### src/rtl/opf_pkg.sv
// ============================================================================
// Module   : opf_pkg
// Brief    : Shared types and default widths for the operand-fetch unit.
// Revision : 1.0 - initial release
// ============================================================================
`default_nettype none

package opf_pkg;

  localparam int OPF_DATA_WIDTH = 16;
  localparam int OPF_REG_ADDR_W = 3;

  typedef enum logic [1:0] {
    IDLE   = 2'd0,
    READ_A = 2'd1,
    READ_B = 2'd2,
    DONE   = 2'd3
  } opf_state_t;

  typedef enum logic [1:0] {
    SH_NONE = 2'b00,
    SH_LSL1 = 2'b01,
    SH_LSR1 = 2'b10,
    SH_ASR1 = 2'b11
  } shift_op_t;

endpackage : opf_pkg

`default_nettype wire

### src/rtl/opf_shifter.sv
// ============================================================================
// Module   : opf_shifter
// Brief    : Combinational single-bit shifter applied to the B operand.
// Revision : 1.0 - initial release
// ============================================================================
`default_nettype none

module opf_shifter
  import opf_pkg::*;
#(
  parameter int DATA_WIDTH = OPF_DATA_WIDTH
) (
  input  shift_op_t             op,
  input  logic [DATA_WIDTH-1:0] din,
  output logic [DATA_WIDTH-1:0] dout
);

  always_comb begin
    dout = din;
    case (op)
      SH_NONE: dout = din;
      SH_LSL1: dout = {din[DATA_WIDTH-2:0], 1'b0};
      SH_LSR1: dout = {1'b0, din[DATA_WIDTH-1:1]};
      SH_ASR1: dout = {din[DATA_WIDTH-1], din[DATA_WIDTH-1:1]};
      default: dout = din;
    endcase
  end

endmodule : opf_shifter

`default_nettype wire

### src/rtl/operand_fetch.sv
// ============================================================================
// Module   : operand_fetch
// Brief    : Multicycle Rn/Rm fetch through one regfile read port, shifts B,
//            hands A/B to the ALU via valid/ready. Optional writeback bypass
//            enabled by defining OPF_WB_BYPASS_EN.
// Revision : 1.0 - initial release
// ============================================================================
`default_nettype none

module operand_fetch
  import opf_pkg::*;
#(
  parameter int DATA_WIDTH = OPF_DATA_WIDTH,
  parameter int REG_ADDR_W = OPF_REG_ADDR_W
) (
  input  logic                  clk,
  input  logic                  reset,
  input  logic                  in_valid,
  output logic                  in_ready,
  input  logic [REG_ADDR_W-1:0] rn,
  input  logic [REG_ADDR_W-1:0] rm,
  input  logic                  need_a,
  input  logic                  need_b,
  input  logic [1:0]            shift,
  output logic [REG_ADDR_W-1:0] readnum,
  input  logic [DATA_WIDTH-1:0] rf_data,
  input  logic                  wb_write,
  input  logic [REG_ADDR_W-1:0] wb_writenum,
  input  logic [DATA_WIDTH-1:0] wb_data,
  output logic                  out_valid,
  input  logic                  out_ready,
  output logic [DATA_WIDTH-1:0] a_out,
  output logic [DATA_WIDTH-1:0] b_out
);

  opf_state_t            r_state;
  opf_state_t            w_next_state;
  logic [REG_ADDR_W-1:0] r_rm;
  logic                  r_need_b;
  shift_op_t             r_shift;
  logic [DATA_WIDTH-1:0] r_a;
  logic [DATA_WIDTH-1:0] r_b;
  logic [REG_ADDR_W-1:0] r_readnum;
  logic [DATA_WIDTH-1:0] w_rd_data;
  logic [DATA_WIDTH-1:0] w_b_shifted;

`ifdef OPF_WB_BYPASS_EN
  // The regfile updates on the same edge we sample, so forward the write.
  assign w_rd_data = (wb_write && (wb_writenum == r_readnum)) ? wb_data : rf_data;
`else
  logic w_unused_wb;
  assign w_unused_wb = wb_write ^ (^wb_writenum) ^ (^wb_data);
  assign w_rd_data   = rf_data;
`endif

  opf_shifter #(
    .DATA_WIDTH(DATA_WIDTH)
  ) u_shifter (
    .op  (r_shift),
    .din (w_rd_data),
    .dout(w_b_shifted)
  );

  always_ff @(posedge clk) begin
    if (reset) begin
      r_state <= IDLE;
    end else begin
      r_state <= w_next_state;
    end
  end

  always_comb begin
    w_next_state = r_state;
    case (r_state)
      IDLE: begin
        if (in_valid) begin
          if (need_a)      w_next_state = READ_A;
          else if (need_b) w_next_state = READ_B;
          else             w_next_state = DONE;
        end
      end
      READ_A:  w_next_state = r_need_b ? READ_B : DONE;
      READ_B:  w_next_state = DONE;
      DONE:    if (out_ready) w_next_state = IDLE;
      default: w_next_state = IDLE;
    endcase
  end

  // readnum is registered and pre-loaded one state ahead so it stays glitch-free.
  always_ff @(posedge clk) begin
    if (reset) begin
      r_rm      <= '0;
      r_need_b  <= 1'b0;
      r_shift   <= SH_NONE;
      r_a       <= '0;
      r_b       <= '0;
      r_readnum <= '0;
    end else begin
      case (r_state)
        IDLE: begin
          if (in_valid) begin
            r_rm     <= rm;
            r_need_b <= need_b;
            r_shift  <= shift_op_t'(shift);
            r_a      <= '0;
            r_b      <= '0;
            if (need_a)      r_readnum <= rn;
            else if (need_b) r_readnum <= rm;
          end
        end
        READ_A: begin
          r_a <= w_rd_data;
          if (r_need_b) r_readnum <= r_rm;
        end
        READ_B: r_b <= w_b_shifted;
        default: ;
      endcase
    end
  end

  assign in_ready  = (r_state == IDLE);
  assign out_valid = (r_state == DONE);
  assign a_out     = r_a;
  assign b_out     = r_b;
  assign readnum   = r_readnum;

endmodule : operand_fetch

`default_nettype wire

### config.mk
export PLATFORM = ihp-sg13g2
export DESIGN_NAME = operand_fetch
export DESIGN_NICKNAME = d
export VERILOG_FILES = /design/src/rtl/opf_pkg.sv /design/src/rtl/opf_shifter.sv /design/src/rtl/operand_fetch.sv
export SDC_FILE = /design/constraint.sdc
export NUM_CORES = 1
export LEC_CHECK = 0
export ABC_AREA = 1
export ABC_CLOCK_PERIOD_IN_PS = 2490
export BUFFER_PORTS_ARGS = -buffer_cell sg13g2_buf_1
export CORE_AREA = 20 20 107 119
export DETAILED_ROUTE_END_ITERATION = 12
export DIE_AREA = 0 0 127 139
export PLACE_DENSITY_LB_ADDON = 0.1
export SKIP_LAST_GASP = 1
export SYNTH_ARGS = -nofsm -noshare
export SYNTH_HDL_FRONTEND = slang
export SYNTH_SLANG_ARGS = --single-unit
### constraint.sdc
create_clock -name clk -period 2.49 [get_ports clk]
set_clock_uncertainty 0.15 [all_clocks]
set_input_delay 0.498 -clock clk [delete_from_list [all_inputs] [get_ports clk]]
set_output_delay 0.498 -clock clk [all_outputs]
set_load 0.1 [all_outputs]
==> results.cfg <==
[clock_tree]
tritoncts.num_buffers = 9
postCtsSetupRepairBufs = 0
clock_path_buffers = 2
cts_resized = 0
clk_pin_slew_ps = 50
tritoncts = built
clock-sinks = 43
cts-root-buf = buf_4
clk_latency_ps = 230
h-tree-depth = 3
postCtsHoldBufs = 0

[grt]
antenna_found_initial = 0
grt_pass1_vias = 2230
grt_pass1_wl_mm = 13.0
grt.overflow.total = 0
track_usage = 0.0662
grt_start_max_net_pins = 9

[yosys]
synth_top_area_frac = 0.495
synthTopCellsByArea = dfrbpq_1 (49%), nand2_1 (15%), nand3_1 (7.5%)
syn_avg_cell_area_um2 = 15.2
syn_area_um2 = 4260
ys_warn_count = 1
synth-compound-area-share = 0.118
ys_ff_latch = 43
synth-simple-area-share = 0.285
ys_types = 22
synthXorXnorAreaFrac = 0
yosysSeqAreaShare = 0.495
ys.flop_type = dfrbpq_1
synth_comb_area_leader = simple AND/OR/NAND/NOR gates
syn_inst = 281
synth_top_cell_by_area = dfrbpq_1
muxShareOfSynthArea = 0

[placement]
place_hpwl_mm = 6.72
place_congestion = 0.544
dp_slack_ps = 1020
numPortBuffers = 66

[final_layout]
final_common_cell = buf_1
antennaDiodeCount = 0
area_delta_synth_final_pct = 18.4
finalNetCount = 457
drive_above_1_share = 0.0585
final_cell_mix = buf_1 (88), nand2_1 (87), dfrbpq_1 (43), tiehi (43), nand3_1 (35)

[detailed_routing]
vias_per_cell = 5.14
dr.pass1.iters = 4
routed-via-count = 2109
dr.first_iter.drc_count = 92
routedWlPerCell_um = 19.8
wirelength_mm = 8.10
drc = 0
antenna_left = 0

[sta]
setup_ws_ps = 868
setup_tns_ps = 0
period_needed_ps = 1620
setup_viol = 0
relSlewSlack = 0.826
final.period_utilization = 0.652
drv_fanout = 0
slew_violations = 0
fmaxAchievable_ghz = 0.616
timing.hold.ws_ps = 145
max_slew.worst_pin.slew_ps = 437
hold_viol = 0
rsz0062_at_grt = no

[setup_path]
r2r-start = r_state[1]
rrSetupSlack_ps = 1230
cp.arrival_ps = 970
cp_max_fo = 5
r2r_end = a_out[8]
startpoint_type = flip-flop
required_ps = 1840
r2r_cells = 7
crit_type = reg -> out
critPathCaptureType = primary output

[floorplan]
die_w_um = 127
dieArea_um2 = 17700
rows = 25
n_tap_cell = 0
core_um2 = 8160
die_y_um = 139
pin_count = 87
start_util = 0.522

[power]
power_switching_uw = 496
power.internal_uw = 1240
p_leak_uw = 0.207
p_comb_frac = 0.238
p_clk_frac = 0.169
power.density_nw_per_um2 = 344
switching_share = 0.286
finalPower_uw = 1740
pwr-share-seq = 0.593
ir_worst_vdd_mv = 9.19

[flow_run]
max_cap_violations = 0

[run_status]
status = finished, final reports clean

[hold_path]
holdCritStartpoint = r_need_b
hold_depth = 2
worstHoldEndpoint = r_need_b
min_path_type = reg -> reg
[Yosys cell counts, types with 2 or more instances]
master / count
a21oi_2: 2
o21ai_1: 6
inv_2: 5
buf_4: 3
a21oi_1: 24
nand2_1: 87
nand2_2: 6
buf_1: 2
buf_8: 9
a22oi_1: 16
nor2b_1: 3
nand3_1: 35
nor2_2: 2
dfrbpq_1: 43
nor2_1: 18
inv_1: 14
[cell families (layout without fill, tap and decap cells)]
logic type             after synthesis  after routing
AND/OR/NAND/NOR                    153            153
AO/OA/AOI/OAI                       50             50
flip-flops                          43             43
buffers and inverters               34            121
other                                1             43
[worst max-delay path by stage]
stage               startpoint   endpoint  slack (ps)  cells after the start
floorplan           r_state[0]  b_out[14]        1190                      6
global placement         reset  b_out[12]        1030                      5
detailed placement       reset  b_out[12]        1020                      5
CTS                 r_state[0]  out_valid         850                      3
global route        r_state[0]  out_valid         790                      3
finish              r_state[0]  out_valid         870                      3
[layer usage]
layer	wire length, µm	GRT usage	up-vias
Metal1	-	-	1173
Metal2	4090	0.156	901
Metal4	151	0	0
Metal3	3860	0.113	35
Metal5	0	0	-
[critical path: stages, from the launching register on]
cell      delay, ps
dfrbpq_1        250
nand2_1          80
inv_1            60
buf_1           360
[power groups by stage]
stage               combinational, µW  clock [µW]  sequential, µW
floorplan                         217           0            1190
global placement                  413           0            1040
finish                            414         293            1030
CTS                               417         301            1030
detailed placement                417           0            1040
global route                      453         329            1030
[registers in the layout, summed over array words and instances (netlist names)]
register	flops
a_out	16
b_out	16
r_rm	3
readnum	3
r_shift	2
r_state	2
r_need_b	1
[metrics by stage]
stage               area [µm²]  std cells   util
floorplan                 4570        323      -
detailed placement        4890        396  0.599
global route              5050        410  0.618
CTS                       5050        410  0.618
global placement          4890        396  0.599
finish                    5050        410  0.618
[area by class of cell]
cell class | instances | area (µm²)
flip-flops and latches | 43 | 2110
multi-input cells | 203 | 1720
fillers | 471 | 3120
clock buffers | 9 | 131
inverters | 19 | 112
clock inverters | 5 | 27.2
repair buffers | 88 | 639
tie cells | 43 | 312
Note: power is estimated with default switching activity, not from simulation.
